$ cat src/rtl/pe_group_sequencer_pkg.sv
// Shared types and derived-size helpers for the PE_Group sequencer.
package pe_group_sequencer_pkg;

  typedef enum logic [1:0] {
    IDLE = 2'd0,
    RUN  = 2'd1,
    DONE = 2'd2
  } seqState_t;

  function automatic int calcISize(input int wSize, input int oSize);
    return wSize + oSize - 1;
  endfunction

  // Per-stream counters hold tiles*groupSize; +3 bits covers group sizes up to 8.
  function automatic int calcCntWidth(input int tileCountWidth);
    return tileCountWidth + 3;
  endfunction

endpackage

$ cat src/rtl/pe_group_sequencer_fetch.sv
// One buffer-to-PE_Group stream: read issue counter, one in-flight read, 2-entry FIFO.
module seq_stream_fetch
  import pe_group_sequencer_pkg::*;
#(
  parameter int DataWidth = 32,
  parameter int AddrWidth = 8,
  parameter int CntWidth  = 11
) (
  input  logic                 clk,
  input  logic                 aclr,
  input  logic                 clkEn,
  input  logic                 run,
  input  logic [AddrWidth-1:0] base,
  input  logic [CntWidth-1:0]  total,
  output logic                 rdEn,
  output logic [AddrWidth-1:0] rdAddr,
  input  logic [DataWidth-1:0] rdData,
  output logic                 valid,
  input  logic                 rdy,
  output logic [DataWidth-1:0] data,
  output logic                 drained
);

  logic [CntWidth-1:0]  issueCnt;
  logic                 inflight;
  logic [DataWidth-1:0] fifoMem [2];
  logic                 rdPtr;
  logic                 wrPtr;
  logic [1:0]           fifoCnt;
  logic                 push;
  logic                 pop;
  logic [1:0]           occupancy;

  assign valid  = (fifoCnt != 2'd0);
  assign data   = fifoMem[rdPtr];
  assign push   = clkEn & inflight;
  assign pop    = clkEn & valid & rdy;
  assign rdAddr = base + AddrWidth'(issueCnt);

  // Crediting the same-cycle pop lets a full pipe keep issuing one read per cycle.
  assign occupancy = fifoCnt + {1'b0, inflight} - {1'b0, pop};
  assign rdEn      = clkEn & run & (issueCnt < total) & (occupancy < 2'd2);

  assign drained = (issueCnt == total) & ~inflight & ~valid;

  always_ff @(posedge clk or negedge aclr) begin
    if (!aclr) begin
      issueCnt   <= '0;
      inflight   <= 1'b0;
      rdPtr      <= 1'b0;
      wrPtr      <= 1'b0;
      fifoCnt    <= 2'd0;
      fifoMem[0] <= '0;
      fifoMem[1] <= '0;
    end else if (clkEn) begin
      inflight <= rdEn;
      if (!run) begin
        issueCnt <= '0;
      end else if (rdEn) begin
        issueCnt <= issueCnt + CntWidth'(1);
      end
      if (push) begin
        fifoMem[wrPtr] <= rdData;
        wrPtr          <= ~wrPtr;
      end
      if (pop) begin
        rdPtr <= ~rdPtr;
      end
      fifoCnt <= fifoCnt + {1'b0, push} - {1'b0, pop};
    end
  end

endmodule

$ cat src/rtl/pe_group_sequencer.sv
// Command-driven tile scheduler feeding one PE_Group from W/I/O buffers and writing results back.
// state | meaning
// IDLE  | waiting for a command, cmd_rdy high
// RUN   | streaming tiles into PE_Group and collecting results
// DONE  | command finished; done pulses as the FSM returns to IDLE
module pe_group_sequencer
  import pe_group_sequencer_pkg::*;
#(
  parameter int DataWidth      = 32,
  parameter int W_PEGroupSize  = 3,
  parameter int O_PEGroupSize  = 4,
  parameter int I_PEGroupSize  = calcISize(W_PEGroupSize, O_PEGroupSize),
  parameter int AddrWidth      = 8,
  parameter int TileCountWidth = 8,
  parameter int CntWidth       = calcCntWidth(TileCountWidth)
) (
  input  logic                      clk,
  input  logic                      aclr,
  input  logic                      clk_en,
  input  logic                      cmd_valid,
  output logic                      cmd_rdy,
  input  logic [AddrWidth-1:0]      cmd_w_base,
  input  logic [AddrWidth-1:0]      cmd_i_base,
  input  logic [AddrWidth-1:0]      cmd_o_base,
  input  logic [AddrWidth-1:0]      cmd_r_base,
  input  logic [TileCountWidth-1:0] cmd_tiles,
  output logic                      done,
  output logic                      w_rd_en,
  output logic                      i_rd_en,
  output logic                      o_rd_en,
  output logic [AddrWidth-1:0]      w_rd_addr,
  output logic [AddrWidth-1:0]      i_rd_addr,
  output logic [AddrWidth-1:0]      o_rd_addr,
  input  logic [DataWidth-1:0]      w_rd_data,
  input  logic [DataWidth-1:0]      i_rd_data,
  input  logic [DataWidth-1:0]      o_rd_data,
  output logic                      r_wr_en,
  output logic [AddrWidth-1:0]      r_wr_addr,
  output logic [DataWidth-1:0]      r_wr_data,
  output logic                      W_Valid,
  output logic                      I_Valid,
  output logic                      O_Valid,
  input  logic                      W_Rdy,
  input  logic                      I_Rdy,
  input  logic                      O_Rdy,
  output logic [DataWidth-1:0]      W_Data,
  output logic [DataWidth-1:0]      I_Data,
  output logic [DataWidth-1:0]      O_Data,
  input  logic                      R_Valid,
  output logic                      R_Rdy,
  input  logic [DataWidth-1:0]      R_Data
);

  localparam logic [CntWidth-1:0] WSize = CntWidth'(W_PEGroupSize);
  localparam logic [CntWidth-1:0] ISize = CntWidth'(I_PEGroupSize);
  localparam logic [CntWidth-1:0] OSize = CntWidth'(O_PEGroupSize);

  seqState_t            state;
  logic [AddrWidth-1:0] wBase;
  logic [AddrWidth-1:0] iBase;
  logic [AddrWidth-1:0] oBase;
  logic [AddrWidth-1:0] rBase;
  logic [CntWidth-1:0]  totW;
  logic [CntWidth-1:0]  totI;
  logic [CntWidth-1:0]  totO;
  logic [CntWidth-1:0]  resCnt;
  logic                 doneReg;
  logic                 run;
  logic                 resHs;
  logic                 wDrained;
  logic                 iDrained;
  logic                 oDrained;

  assign run     = (state == RUN);
  assign cmd_rdy = (state == IDLE);
  assign done    = doneReg & clk_en;

  assign R_Rdy     = run & (resCnt < totO);
  assign resHs     = clk_en & R_Valid & R_Rdy;
  assign r_wr_en   = resHs;
  assign r_wr_addr = rBase + AddrWidth'(resCnt);
  assign r_wr_data = R_Data;

  always_ff @(posedge clk or negedge aclr) begin
    if (!aclr) begin
      state   <= IDLE;
      wBase   <= '0;
      iBase   <= '0;
      oBase   <= '0;
      rBase   <= '0;
      totW    <= '0;
      totI    <= '0;
      totO    <= '0;
      resCnt  <= '0;
      doneReg <= 1'b0;
    end else if (clk_en) begin
      doneReg <= 1'b0;
      if (resHs) begin
        resCnt <= resCnt + CntWidth'(1);
      end
      unique case (state)
        IDLE: begin
          resCnt <= '0;
          if (cmd_valid) begin
            wBase <= cmd_w_base;
            iBase <= cmd_i_base;
            oBase <= cmd_o_base;
            rBase <= cmd_r_base;
            totW  <= CntWidth'(cmd_tiles) * WSize;
            totI  <= CntWidth'(cmd_tiles) * ISize;
            totO  <= CntWidth'(cmd_tiles) * OSize;
            state <= (cmd_tiles == '0) ? DONE : RUN;
          end
        end
        RUN: begin
          if (wDrained && iDrained && oDrained && (resCnt == totO)) begin
            state <= DONE;
          end
        end
        DONE: begin
          doneReg <= 1'b1;
          state   <= IDLE;
        end
        default: state <= IDLE;
      endcase
    end
  end

  seq_stream_fetch #(
    .DataWidth(DataWidth),
    .AddrWidth(AddrWidth),
    .CntWidth (CntWidth)
  ) uWFetch (
    .clk    (clk),
    .aclr   (aclr),
    .clkEn  (clk_en),
    .run    (run),
    .base   (wBase),
    .total  (totW),
    .rdEn   (w_rd_en),
    .rdAddr (w_rd_addr),
    .rdData (w_rd_data),
    .valid  (W_Valid),
    .rdy    (W_Rdy),
    .data   (W_Data),
    .drained(wDrained)
  );

  seq_stream_fetch #(
    .DataWidth(DataWidth),
    .AddrWidth(AddrWidth),
    .CntWidth (CntWidth)
  ) uIFetch (
    .clk    (clk),
    .aclr   (aclr),
    .clkEn  (clk_en),
    .run    (run),
    .base   (iBase),
    .total  (totI),
    .rdEn   (i_rd_en),
    .rdAddr (i_rd_addr),
    .rdData (i_rd_data),
    .valid  (I_Valid),
    .rdy    (I_Rdy),
    .data   (I_Data),
    .drained(iDrained)
  );

  seq_stream_fetch #(
    .DataWidth(DataWidth),
    .AddrWidth(AddrWidth),
    .CntWidth (CntWidth)
  ) uOFetch (
    .clk    (clk),
    .aclr   (aclr),
    .clkEn  (clk_en),
    .run    (run),
    .base   (oBase),
    .total  (totO),
    .rdEn   (o_rd_en),
    .rdAddr (o_rd_addr),
    .rdData (o_rd_data),
    .valid  (O_Valid),
    .rdy    (O_Rdy),
    .data   (O_Data),
    .drained(oDrained)
  );

endmodule
$ cat config.mk
export PLATFORM = asap7
export DESIGN_NAME = pe_group_sequencer
export DESIGN_NICKNAME = d
export VERILOG_FILES = /design/src/rtl/pe_group_sequencer_pkg.sv /design/src/rtl/pe_group_sequencer_fetch.sv /design/src/rtl/pe_group_sequencer.sv
export SDC_FILE = /design/constraint.sdc
export NUM_CORES = 1
export LEC_CHECK = 0
export BUFFER_PORTS_ARGS = -buffer_cell BUFx4_ASAP7_75t_R
export CORE_UTILIZATION = 53
export CORNER = BC
export CTS_CLUSTER_DIAMETER = 30
export DETAILED_ROUTE_END_ITERATION = 10
export GPL_ROUTABILITY_DRIVEN = 1
export GPL_TIMING_DRIVEN = 0
export MAX_ROUTING_LAYER = M5
export PLACE_DENSITY = 0.89
export SLEW_MARGIN = 20
export SYNTH_ARGS = -nofsm -noshare
export SYNTH_HDL_FRONTEND = slang
export SYNTH_SLANG_ARGS = --single-unit
$ cat constraint.sdc
# times in ps, capacitances in fF
create_clock -name clk -period 620 [get_ports clk]
set_input_delay 62 -clock clk [delete_from_list [all_inputs] [get_ports clk]]
set_output_delay 62 -clock clk [all_outputs]
set_load 10 [all_outputs]
==> key figures, run 1 <==
STA
  – Final setup viols: 0
  – Max transition margin: 37.9%
  – RSZ-0062 raised after global routing: false
  – Sum of negative setup slack: 0 ps
  – Setup clock skew after layout: 6.19 ps
  – Fmax: 2.39 GHz
  – Final hold violations: 0
  – Tcrit/Tclk final: 67.4%
  – Final slew viol count: 0
  – Actual transition at the worst max-transition pin: 199 ps
  – Final WS setup: 202 ps
  – Shortest period the worst path allows: 418 ps

Power and ir drop
  – Combinational fraction of design power: 63.4%
  – Maximum resistive drop on vdd: 12.4 mV
  – Power Internal: 2.83 mW
  – Register share of total power: 26.9%
  – Net Sw Power: 2.52 mW
  – Sw frac: 47.1%
  – Standby leakage power: 155 nW
  – Pwr Density: 17,600 nW/µm²
  – Share of total power in the clock network: 9.8%

Finish
  – Final Net Count: 2,598
  – Post-Route Utilization: 66.3%
  – Final std cell area, no fill: 304 µm²
  – Post-Layout Cell Count: 2,574
  – Post-synthesis to final-layout area growth: 23.2%
  – Number of inserted diodes: 0
  – Ratio of cells with drive above 1 in the final layout: 32.1%

Synth
  – Ys Warns: 1
  – Post-synthesis xor/xnor area fraction: 3.91%
  – Area contributors post-synth: DFFASRHQNx1_ASAP7_75t_R, AO21x1_ASAP7_75t_R, NOR2x1_ASAP7_75t_R
  – Largest family of logic cells by synthesized area: compound AO/OA/AOI/OAI gates
  – Most common library cells after synthesis: DFFASRHQNx1_ASAP7_75t_R, AO21x1_ASAP7_75t_R, NOR2x1_ASAP7_75t_R, INVx1_ASAP7_75t_R, BUFx2_ASAP7_75t_R
  – Area share of and/or/nand/nor cells after synthesis: 19.1%
  – Count of unique library cells instantiated by Yosys: 46
  – Register area share after synthesis: 46.6%
  – Most instantiated library cell after synthesis: DFFASRHQNx1_ASAP7_75t_R
  – Compound-cell area share of the yosys netlist: 19.7%
  – Cell taking the most area after synthesis: DFFASRHQNx1_ASAP7_75t_R
  – Area fraction of the dominant cell type after synthesis: 46.6%
  – Post-Syn Area: 247 µm²
  – Adder-cell share of the synthesized area: 2.68%
  – #FFs+latches synth: 303
  – Average cell area after synthesis: 0.139 µm²
  – Share of synthesized registers carrying an async set or reset: 100%
  – Top FF cell, synth: DFFASRHQNx1_ASAP7_75t_R
  – Gate count after technology mapping: 1,772

Critical path
  – Crit path arrival time: 356 ps
  – Worst-path cell chain: INVx1 > FAx1 > MAJx2 > MAJx2 > INVx1 > FAx1 > FAx1 > XNOR2x2 > XNOR2x2 > BUFx4
  – Register-to-Register Path Depth: 9
  – CP top delay family: adder cells
  – Source of the worst register-to-register timing path: uIFetch.inflight$_DFFE_PN0P_
  – Buf+Inv Stages, Crit Path: 3
  – Register-to-register setup slack: 361 ps
  – Highest net fanout along the worst path: 6
  – Kind of end point of the critical path: primary output
  – Critical path's largest stage delay: 61 ps
  – Cell with the most instances on the worst path: FAx1_ASAP7_75t_R
  – Type of the worst setup path: reg2out
  – Critical-path top delay cell: DFFASRHQNx1_ASAP7_75t_R
  – Kind of launch point of the worst setup path: register
  – CP required: 558 ps
  – Terminus of the critical flop-to-flop path: uIFetch.issueCnt[8]$_DFFE_PN0P_

Place
  – Setup Slack @ Placement: 274 ps
  – Gp weighted congestion: 0.660
  – Count of placed standard cells including taps: 2,546
  – Instance area at placement: 297 µm²
  – Post-DP HPWL: 4.43 mm
  – I/O Buffers: 311

Global route
  – Largest net degree at the start of global routing: 82
  – GR Util All Layers: 16.1%
  – Wire length of the first global-routing pass: 9.04 mm
  – Vias in the first global route: 17,000
  – Total gr overflow: 0

Route
  – Routed length on M3: 2.81 mm
  – Antenna violation net count after detailed routing: 0
  – DRC violation total after the first TritonRoute iteration: 558
  – Number of search-and-repair iterations in the first detailed-routing pass: 4
  – WL/cell: 2.25 µm
  – Vias: 18,300
  – Total wirelength of the detailed-routed design: 5.78 mm
  – Routed M4 length: 851 µm
  – Post-detailed-route DRC marker count: 0
  – Sum of routed wire segments on M2: 1.83 mm
  – Vias per cell: 7.12

Clock network
  – Resize count post-CTS: 0
  – Buffer count from post-CTS setup fixing: 0
  – CTS tree: built
  – Root Driver: BUFx8_ASAP7_75t_R
  – Clock Path Buffers: 3
  – TritonCTS buffer count: 17
  – Clock transition at the registers of the reported paths: 16 ps
  – H-tree depth: 1
  – Clk sink count: 303
  – Source-to-sink clock delay at the later pin of the worst-skew pair: 67 ps
  – Cts hold-fix bufs: 0

Job
  – Number of maximum-capacitance violations: 0

Hold path
  – Tightest Hold Check Type: in2async

Run status
  – Outcome: complete, no violations

Floorplan
  – Die H: 23.6 µm
  – Core Area: 458 µm²
  – Die footprint: 556 µm²
  – Rows: 79
  – Top Ports: 346
  – Starting density of the core: 53.8%
  – Horizontal die dimension: 23.6 µm
[worst max path at each step]
stage	to	cells after the start	slack, ps	startpoint
2_1_floorplan	o_rd_addr[5]	7	232	uOFetch.issueCnt[1]$_DFFE_PN0P_
3_3_place_gp	o_rd_addr[6]	10	274	uOFetch.issueCnt[1]$_DFFE_PN0P_
3_5_place_dp	o_rd_addr[6]	10	274	uOFetch.issueCnt[1]$_DFFE_PN0P_
4_1_cts	o_rd_addr[6]	10	202	uOFetch.issueCnt[1]$_DFFE_PN0P_
5_1_grt	o_rd_addr[6]	10	193	uOFetch.issueCnt[1]$_DFFE_PN0P_
6_report	o_rd_addr[6]	10	202	uOFetch.issueCnt[1]$_DFFE_PN0P_
[registers in the layout (all words and copies together), names as in the netlist, 7 cells and up]
register / count
oBase: 8
totI: 10
uOFetch.issueCnt: 11
uWFetch.issueCnt: 11
totO: 7
rBase: 8
uIFetch.fifoMem: 64
uIFetch.issueCnt: 11
uWFetch.fifoMem: 64
resCnt: 11
uOFetch.fifoMem: 64
iBase: 8
wBase: 8
[layout by cell type, fill, tap and decap left out, types with 3 or more instances in the layout]
master,count
FAx1_ASAP7_75t_R,15
NAND2x1_ASAP7_75t_R,133
OR4x1_ASAP7_75t_R,14
BUFx2_ASAP7_75t_R,135
OA21x2_ASAP7_75t_R,133
TIEHIx1_ASAP7_75t_R,303
AO32x1_ASAP7_75t_R,3
OR5x1_ASAP7_75t_R,4
INVx2_ASAP7_75t_R,3
INVx4_ASAP7_75t_R,4
AO21x1_ASAP7_75t_R,264
OAI21x1_ASAP7_75t_R,26
INVx1_ASAP7_75t_R,202
BUFx16f_ASAP7_75t_R,17
AND3x2_ASAP7_75t_R,3
MAJx2_ASAP7_75t_R,27
AND2x2_ASAP7_75t_R,26
BUFx3_ASAP7_75t_R,5
AOI21x1_ASAP7_75t_R,13
NOR2x1_ASAP7_75t_R,238
AO22x1_ASAP7_75t_R,8
BUFx8_ASAP7_75t_R,5
AND3x1_ASAP7_75t_R,52
INVx3_ASAP7_75t_R,4
XNOR2x2_ASAP7_75t_R,38
BUFx4_ASAP7_75t_R,310
AO221x1_ASAP7_75t_R,7
OR3x1_ASAP7_75t_R,33
OA211x2_ASAP7_75t_R,19
AND4x1_ASAP7_75t_R,8
DFFASRHQNx1_ASAP7_75t_R,303
OR2x2_ASAP7_75t_R,9
OA222x2_ASAP7_75t_R,3
AOI22x1_ASAP7_75t_R,3
AND5x1_ASAP7_75t_R,4
XOR2x2_ASAP7_75t_R,20
[final cells by class]
type	instances	area [µm²]
fill	2133	155
clock inverter	8	1.15
buffer	142	10.6
tie	303	13.3
clock buffer	20	5.50
sequential	303	115
timing repair buffer	314	32.8
tap	158	4.61
multi-input combinational	1119	112
inverter	207	9.17
[logic make-up (layout without fill, tap and decap cells)]
group / count (synthesis) / in the layout
fa+ha+maj: 42 / 42
buf+inv: 349 / 691
other cells: 1 / 303
simple gates: 528 / 528
compound gates: 489 / 489
flops: 303 / 303
xor+xnor: 60 / 60
[routing by layer]
metal  global-route usage (%)  part of all wire (%)
M7                          -                     0
M2                       29.5                    32
M5                       3.56                   5.0
M3                       24.7                    49
M6                          -                     0
M4                       2.84                    15
[through the flow]
step           total power, mW  hold WS, ps
3_5_place_dp              4.83         40.8
2_1_floorplan             4.05         38.2
6_report                  5.35         4.95
5_1_grt                   5.49         5.34
3_3_place_gp              4.80         39.4
4_1_cts                   5.35         7.44
[power by group through the flow]
stage,registers (mW),clock network (mW),logic [mW]
global route,1.45,0.546,3.49
finish,1.44,0.523,3.39
detailed placement,1.45,0,3.38
floorplan,1.42,0,2.63
CTS,1.43,0.525,3.39
global placement,1.45,0,3.36
No activity file was read; power rests on OpenSTA's default activity.
==> inputs of run 2 (changes only) <==
--- a/config.mk
+++ b/config.mk
@@ -6,14 +6,14 @@
 export NUM_CORES = 1
 export LEC_CHECK = 0
 export BUFFER_PORTS_ARGS = -buffer_cell BUFx4_ASAP7_75t_R
-export CORE_UTILIZATION = 53
+export CORE_UTILIZATION = 52
 export CORNER = BC
 export CTS_CLUSTER_DIAMETER = 30
 export DETAILED_ROUTE_END_ITERATION = 10
 export GPL_ROUTABILITY_DRIVEN = 1
 export GPL_TIMING_DRIVEN = 0
 export MAX_ROUTING_LAYER = M5
-export PLACE_DENSITY = 0.89
+export PLACE_DENSITY = 0.91
 export SLEW_MARGIN = 20
 export SYNTH_ARGS = -nofsm -noshare
 export SYNTH_HDL_FRONTEND = slang
==> constraint.sdc (replaced) <==
# times in ps, capacitances in fF
create_clock -name clk -period 380 [get_ports clk]
set_input_delay 38 -clock clk [delete_from_list [all_inputs] [get_ports clk]]
set_output_delay 38 -clock clk [all_outputs]
set_load 10 [all_outputs]
==> run 2 against run 1 <==
Largest cell class unchanged. Clock skew shrank 0.17 ps. Sequential share of layout area shrank 1.9 points. Critical path type unchanged. Cell count grew 8.2%. Combinational power grew 68%. Sequential power grew 63%.
==> key figures, run 2 (same netlist as run 1, synthesis figures left out) <==
Power and ir drop
  – Net Sw Power: 4.15 mW
  – Share of total power in the clock network: 9.6%
  – Sw frac: 46.8%
  – Power Internal: 4.73 mW
  – Standby leakage power: 165 nW
  – Register share of total power: 26.4%
  – Pwr Density: 27,800 nW/µm²
  – Maximum resistive drop on vdd: 19.3 mV
  – Combinational fraction of design power: 64.0%

Route
  – Number of search-and-repair iterations in the first detailed-routing pass: 4
  – Routed M4 length: 927 µm
  – Vias: 19,600
  – DRC violation total after the first TritonRoute iteration: 458
  – Total wirelength of the detailed-routed design: 6.26 mm
  – Post-detailed-route DRC marker count: 0
  – Vias per cell: 7.03
  – Antenna violation net count after detailed routing: 0
  – Routed length on M3: 3.23 mm
  – WL/cell: 2.25 µm
  – Sum of routed wire segments on M2: 1.85 mm

Floorplan
  – Horizontal die dimension: 23.8 µm
  – Die footprint: 565 µm²
  – Top Ports: 346
  – Die H: 23.8 µm
  – Core Area: 469 µm²
  – Rows: 80
  – Starting density of the core: 52.6%

Global route
  – Vias in the first global route: 18,200
  – M2 layer usage reported by global route: 28.2%
  – Grt peak-use layer: M2
  – Largest net degree at the start of global routing: 112
  – Wire length of the first global-routing pass: 9.42 mm
  – M3 Track Usage GR: 27.7%
  – Total gr overflow: 0
  – GR Util All Layers: 16.6%
  – M4 usage: 2.94%

Finish
  – Ratio of cells with drive above 1 in the final layout: 37.7%
  – Top library cells by usage in the layout, fill and taps aside: BUFx2_ASAP7_75t_R, BUFx4_ASAP7_75t_R, DFFASRHQNx1_ASAP7_75t_R, TIEHIx1_ASAP7_75t_R, AO21x1_ASAP7_75t_R
  – Final Net Count: 2,806
  – Post-Layout Cell Count: 2,785
  – Most common cell after layout, fill and taps aside: BUFx2_ASAP7_75t_R
  – Top Registers: uIFetch.fifoMem: 64 flops, uOFetch.fifoMem: 64 flops, uWFetch.fifoMem: 64 flops
  – Area taken by multi-input logic gates: 112 µm²
  – Sequential cell area: 115 µm²
  – Number of inserted diodes: 0
  – Post-synthesis to final-layout area growth: 29.7%
  – Number of filler cells placed in the layout: 1,973
  – Post-Route Utilization: 68.2%

Critical path
  – Cell with the most instances on the worst path: MAJx2_ASAP7_75t_R
  – CP required: 342 ps
  – Highest net fanout along the worst path: 3
  – Critical path's largest stage delay: 58 ps
  – Kind of end point of the critical path: primary output
  – Type of the worst setup path: reg2out
  – Terminus of the critical flop-to-flop path: uIFetch.issueCnt[5]$_DFFE_PN0P_
  – Critical path origin: oBase[0]$_DFFE_PN0P_
  – Register-to-register setup slack: 121 ps
  – Kind of launch point of the worst setup path: register
  – Source of the worst register-to-register timing path: uIFetch.issueCnt[10]$_DFFE_PN0P_
  – Register-to-Register Path Depth: 8
  – Crit path arrival time: 335 ps
  – Worst-path cell chain: NOR2x2 > FAx1 > MAJx2 > MAJx2 > INVx2 > FAx1 > MAJx2 > MAJx2 > XNOR2x2 > BUFx6f
  – Critical-path top delay cell: DFFASRHQNx1_ASAP7_75t_R

Clock network
  – Root Driver: BUFx8_ASAP7_75t_R
  – Clk sink count: 303
  – H-tree depth: 1
  – TritonCTS buffer count: 17
  – Clock transition at the registers of the reported paths: 15 ps
  – Source-to-sink clock delay at the later pin of the worst-skew pair: 65 ps
  – Clock Path Buffers: 3
  – CTS tree: built

Hold path
  – Min-Delay Endpoint: uIFetch.fifoMem[16]$_DFFE_PN0P_
  – Tightest Hold Check Type: in2reg
  – Worst hold path depth: 3
  – Start point of the worst min-delay path: i_rd_data[16]

STA
  – Max transition margin: 40.3%
  – Actual transition at the worst max-transition pin: 191 ps
  – Shortest period the worst path allows: 373 ps
  – Setup clock skew after layout: 6.02 ps
  – Tcrit/Tclk final: 98.1%
  – Final setup viols: 0
  – Final slew viol count: 0
  – Fmax: 2.68 GHz
  – Final hold violations: 0
  – RSZ-0062 raised after global routing: true

Place
  – I/O Buffers: 311
  – Count of placed standard cells including taps: 2,548
  – Post-DP HPWL: 4.39 mm
  – Gp weighted congestion: 0.652

Run status
  – Outcome: complete, no violations

Job
  – Number of maximum-capacitance violations: 0
-- run 2: final cells by class --
type	count	share of cell area, %
Tie cell	303	4.14
Timing Repair Buffer	522	15.2
Clock inverter	4	0.114
Sequential cell	303	35.9
Clock buffer	25	1.86
Tap cell	160	1.46
Buffer	142	3.41
Multi-Input combinational cell	1119	35.1
Inverter	207	2.88
-- run 2: what timing repair did --
item                                    in CTS  in global routing
setup buffers                                3                 13
pin swaps                                    1                 15
resized for setup                            1                 20
hold buffers                               160                 32
endpoints found under the hold margin      270                 51
endpoints found under the setup margin       5                  9
gates cloned                                 0                  0
-- run 2: layer usage --
metal / part of all wire (%) / up-vias
M5: 4.0 / 0
M4: 15 / 233
M1: - / 7070
M6: 0 / 0
M2: 30 / 10500
M3: 52 / 1751
M7: 0 / -
-- run 2: critical path: cells and delay by family, from the launching register on --
| kind | cells | cell delay (ps) |
|---|---|---|
| DFF | 1 | 58 |
| and+or+nand+nor | 1 | 13 |
| xor gates and xnor gates | 1 | 26 |
| buffers and inverters | 2 | 23 |
| adders and majority gates | 6 | 146 |
-- run 2: how the worst max path moves through the flow --
stage,endpoint,slack (ps),cells past startpoint
after CTS,o_rd_addr[6],-2,11
after detailed placement,o_rd_addr[6],58,10
after global placement,o_rd_addr[6],61,10
after floorplan,o_rd_addr[5],16,7
after global routing,i_rd_addr[6],-3,11
final,o_rd_addr[7],7,10
-- run 2: stage by stage --
stage | hold slack (ps) | worst slack (ps) | area [µm²] | total power [mW] | TNS [ps]
after floorplan | 21.1 | 16.0 | 260 | 6.61 | 0
after global placement | 39.5 | 60.7 | 296 | 7.81 | 0
after detailed placement | 39.7 | 57.8 | 297 | 7.87 | 0
after CTS | 0.00382 | -1.98 | 316 | 8.77 | -1.98
after global routing | -0.621 | -2.88 | 320 | 9.10 | -6.47
final | 2.35 | 7.17 | 320 | 8.88 | 0
-- run 2: power by group through the flow --
| stage | clock network, mW | registers (mW) | logic (mW) |
|---|---|---|---|
| 3_3_place_gp | 0 | 2.36 | 5.45 |
| 5_1_grt | 0.890 | 2.37 | 5.84 |
| 2_1_floorplan | 0 | 2.31 | 4.29 |
| 6_report | 0.854 | 2.35 | 5.68 |
| 3_5_place_dp | 0 | 2.37 | 5.50 |
| 4_1_cts | 0.856 | 2.34 | 5.57 |
==> inputs of run 3 (changes only) <==
--- a/config.mk
+++ b/config.mk
@@ -8,6 +8,7 @@
 export BUFFER_PORTS_ARGS = -buffer_cell BUFx4_ASAP7_75t_R
 export CORE_UTILIZATION = 52
 export CORNER = BC
+export CTS_BUF_LIST = BUFx16f_ASAP7_75t_R
 export CTS_CLUSTER_DIAMETER = 30
 export DETAILED_ROUTE_END_ITERATION = 10
 export GPL_ROUTABILITY_DRIVEN = 1
==> run 3 against run 2 <==
Non-clock buffer count fell by 81. Power fell by 1.3%. Flip-flop and latch count did not move. Die area did not move. Fmax rose by 0.29%. Global-route usage fell by 0.31 points. Core utilization fell by 1.4 points. Clock-buffer cell count fell by 8. Cell count fell by 2.9%. Clock skew rose by 0.83 ps. Clock power fell by 2%. Wire length fell by 5.0%. Largest power group unchanged. Highest routed layer unchanged.
==> key figures, run 3 (same netlist as run 1, synthesis figures left out) <==
Global route
  – M2 layer usage reported by global route: 27.9%
  – Largest net degree at the start of global routing: 112
  – Vias in the first global route: 18,000
  – M3 Track Usage GR: 26.8%
  – M4 usage: 3.03%
  – Total gr overflow: 0
  – Wire length of the first global-routing pass: 9.25 mm
  – Grt peak-use layer: M2
  – GR Util All Layers: 16.2%

STA
  – Fmax: 2.69 GHz
  – Max transition margin: 39.2%
  – RSZ-0062 raised after global routing: true
  – Actual transition at the worst max-transition pin: 195 ps
  – Sum of negative setup slack: 0 ps
  – Final setup viols: 0
  – Final hold violations: 0
  – Setup clock skew after layout: 6.85 ps
  – Tcrit/Tclk final: 97.8%
  – Shortest period the worst path allows: 372 ps
  – Final slew viol count: 0

Clock network
  – Source-to-sink clock delay at the later pin of the worst-skew pair: 59 ps
  – Clk sink count: 303
  – Clock transition at the registers of the reported paths: 19 ps
  – TritonCTS buffer count: 17
  – CTS tree: built
  – Root Driver: BUFx16f_ASAP7_75t_R
  – H-tree depth: 1
  – Clock Path Buffers: 3

Route
  – Total wirelength of the detailed-routed design: 5.95 mm
  – Post-detailed-route DRC marker count: 0
  – Vias: 19,000
  – Routed M4 length: 841 µm
  – Routed length on M3: 3.02 mm
  – Sum of routed wire segments on M2: 1.83 mm
  – Vias per cell: 7.02
  – Number of search-and-repair iterations in the first detailed-routing pass: 4
  – DRC violation total after the first TritonRoute iteration: 484
  – Antenna violation net count after detailed routing: 0
  – WL/cell: 2.20 µm

Critical path
  – Cell with the most instances on the worst path: FAx1_ASAP7_75t_R
  – Type of the worst setup path: reg2out
  – Worst-path cell chain: BUFx3 > NOR2x1 > FAx1 > MAJx2 > MAJx2 > INVx1 > FAx1 > FAx1 > XNOR2x2 > XNOR2x2 > BUFx4
  – CP required: 342 ps
  – Register-to-register setup slack: 120 ps
  – Critical-path top delay cell: DFFASRHQNx1_ASAP7_75t_R
  – Source of the worst register-to-register timing path: uIFetch.issueCnt[9]$_DFFE_PN0P_
  – Kind of end point of the critical path: primary output
  – Terminus of the critical flop-to-flop path: uIFetch.issueCnt[8]$_DFFE_PN0P_
  – Highest net fanout along the worst path: 8
  – Register-to-Register Path Depth: 8
  – Critical path origin: uOFetch.issueCnt[0]$_DFFE_PN0P_
  – Kind of launch point of the worst setup path: register
  – Endpoint of the worst setup timing path: o_rd_addr[6]
  – Critical path's largest stage delay: 40 ps
  – Crit path arrival time: 334 ps

Finish
  – Ratio of cells with drive above 1 in the final layout: 35.4%
  – Top library cells by usage in the layout, fill and taps aside: BUFx4_ASAP7_75t_R, DFFASRHQNx1_ASAP7_75t_R, TIEHIx1_ASAP7_75t_R
  – Post-synthesis to final-layout area growth: 26.9%
  – Post-Route Utilization: 66.7%
  – Final std cell area, no fill: 313 µm²
  – Most common cell after layout, fill and taps aside: BUFx4_ASAP7_75t_R
  – Top Registers: uIFetch.fifoMem: 64 flops, uOFetch.fifoMem: 64 flops, uWFetch.fifoMem: 64 flops
  – Number of filler cells placed in the layout: 2,080
  – Final Net Count: 2,725
  – Number of inserted diodes: 0

Floorplan
  – Die footprint: 565 µm²
  – Starting density of the core: 52.6%
  – Rows: 80
  – Die H: 23.8 µm
  – Core Area: 469 µm²
  – Horizontal die dimension: 23.8 µm
  – Top Ports: 346

Run status
  – Outcome: complete, no violations

Place
  – Instance area at placement: 297 µm²
  – Post-DP HPWL: 4.39 mm
  – Gp weighted congestion: 0.652
  – I/O Buffers: 311

Hold path
  – Tightest Hold Check Type: in2reg

Job
  – Number of maximum-capacitance violations: 0

Power and ir drop
  – Standby leakage power: 160 nW
  – Maximum resistive drop on vdd: 18.1 mV
  – Pwr Density: 28,000 nW/µm²
-- run 3: cell types whose count changed in the layout (fill, tap and decap cells not counted) --
cell and delta:
BUFx12_ASAP7_75t_R -1, BUFx16f_ASAP7_75t_R +3, BUFx2_ASAP7_75t_R -72, BUFx3_ASAP7_75t_R -10, BUFx4_ASAP7_75t_R +5, BUFx4f_ASAP7_75t_R -2
BUFx6f_ASAP7_75t_R -7, BUFx8_ASAP7_75t_R -5, INVx1_ASAP7_75t_R +5, INVx2_ASAP7_75t_R +3, NOR2x1_ASAP7_75t_R +3, NOR2x2_ASAP7_75t_R -3
-- run 3: critical path: cells and delay by family, from the launching register on --
family / cells / cell delay, ps
buffers and inverters: 3 / 56
and+or+nand+nor: 1 / 14
adders and majority gates: 5 / 113
DFF: 1 / 40
xor gates and xnor gates: 2 / 51
-- run 3: cell type report --
type	count	area, µm²	area share [%]
tie cells	303	13.3	4.23
clock buffers	17	5.45	1.74
well taps	160	4.67	1.49
multi-input cells	1119	112	35.8
plain buffers	142	10.6	3.40
repair buffers	441	42.2	13.5
flip-flops and latches	303	115	36.7
clock inverters	12	0.758	0.242
inverters	207	9.20	2.94
-- run 3: what timing repair did --
| item | in CTS | in global routing |
|---|---|---|
| setup buffers | 1 | 3 |
| resized for setup | 0 | 3 |
| endpoints found under the setup margin | 1 | 5 |
| pin swaps | 0 | 2 |
| hold buffers | 122 | 1 |
| cloned | 0 | 0 |
| endpoints found under the hold margin | 252 | 2 |
-- run 3: routing by layer --
metal / share of wire, % / up-vias
M3: 51 / 1626
M1: - / 6909
M7: 0 / -
M4: 14 / 226
M6: 0 / 0
M5: 4.3 / 0
M2: 31 / 10200
-- run 3: worst min path at each step --
stage	start	endpoint	slack [ps]	depth (start not counted)
after floorplan	aclr	doneReg$_DFFE_PN0P_	21	0
after global placement	doneReg$_DFFE_PN0P_	doneReg$_DFFE_PN0P_	40	1
after detailed placement	doneReg$_DFFE_PN0P_	doneReg$_DFFE_PN0P_	40	1
after CTS	i_rd_data[1]	uIFetch.fifoMem[33]$_DFFE_PN0P_	0.1	2
after global routing	cmd_i_base[2]	iBase[2]$_DFFE_PN0P_	2	3
final	cmd_i_base[2]	iBase[2]$_DFFE_PN0P_	4	3
-- run 3: where the power goes --
part	switching, mW	internal, mW
combinational	3.22	2.35
sequential	0.467	1.88
clock	0.420	0.421
-- run 3: through the flow --
stage                     hold WS, ps  worst slack, ps  instances  power (mW)
after floorplan                  21.1             16.0       2074        6.61
after global placement           39.5             60.7       2545        7.81
after detailed placement         39.7             57.8       2548        7.87
after CTS                       0.101            0.790       2700        8.74
after global routing             2.08            -1.08       2704        8.99
final                            4.40             8.24       2704        8.76
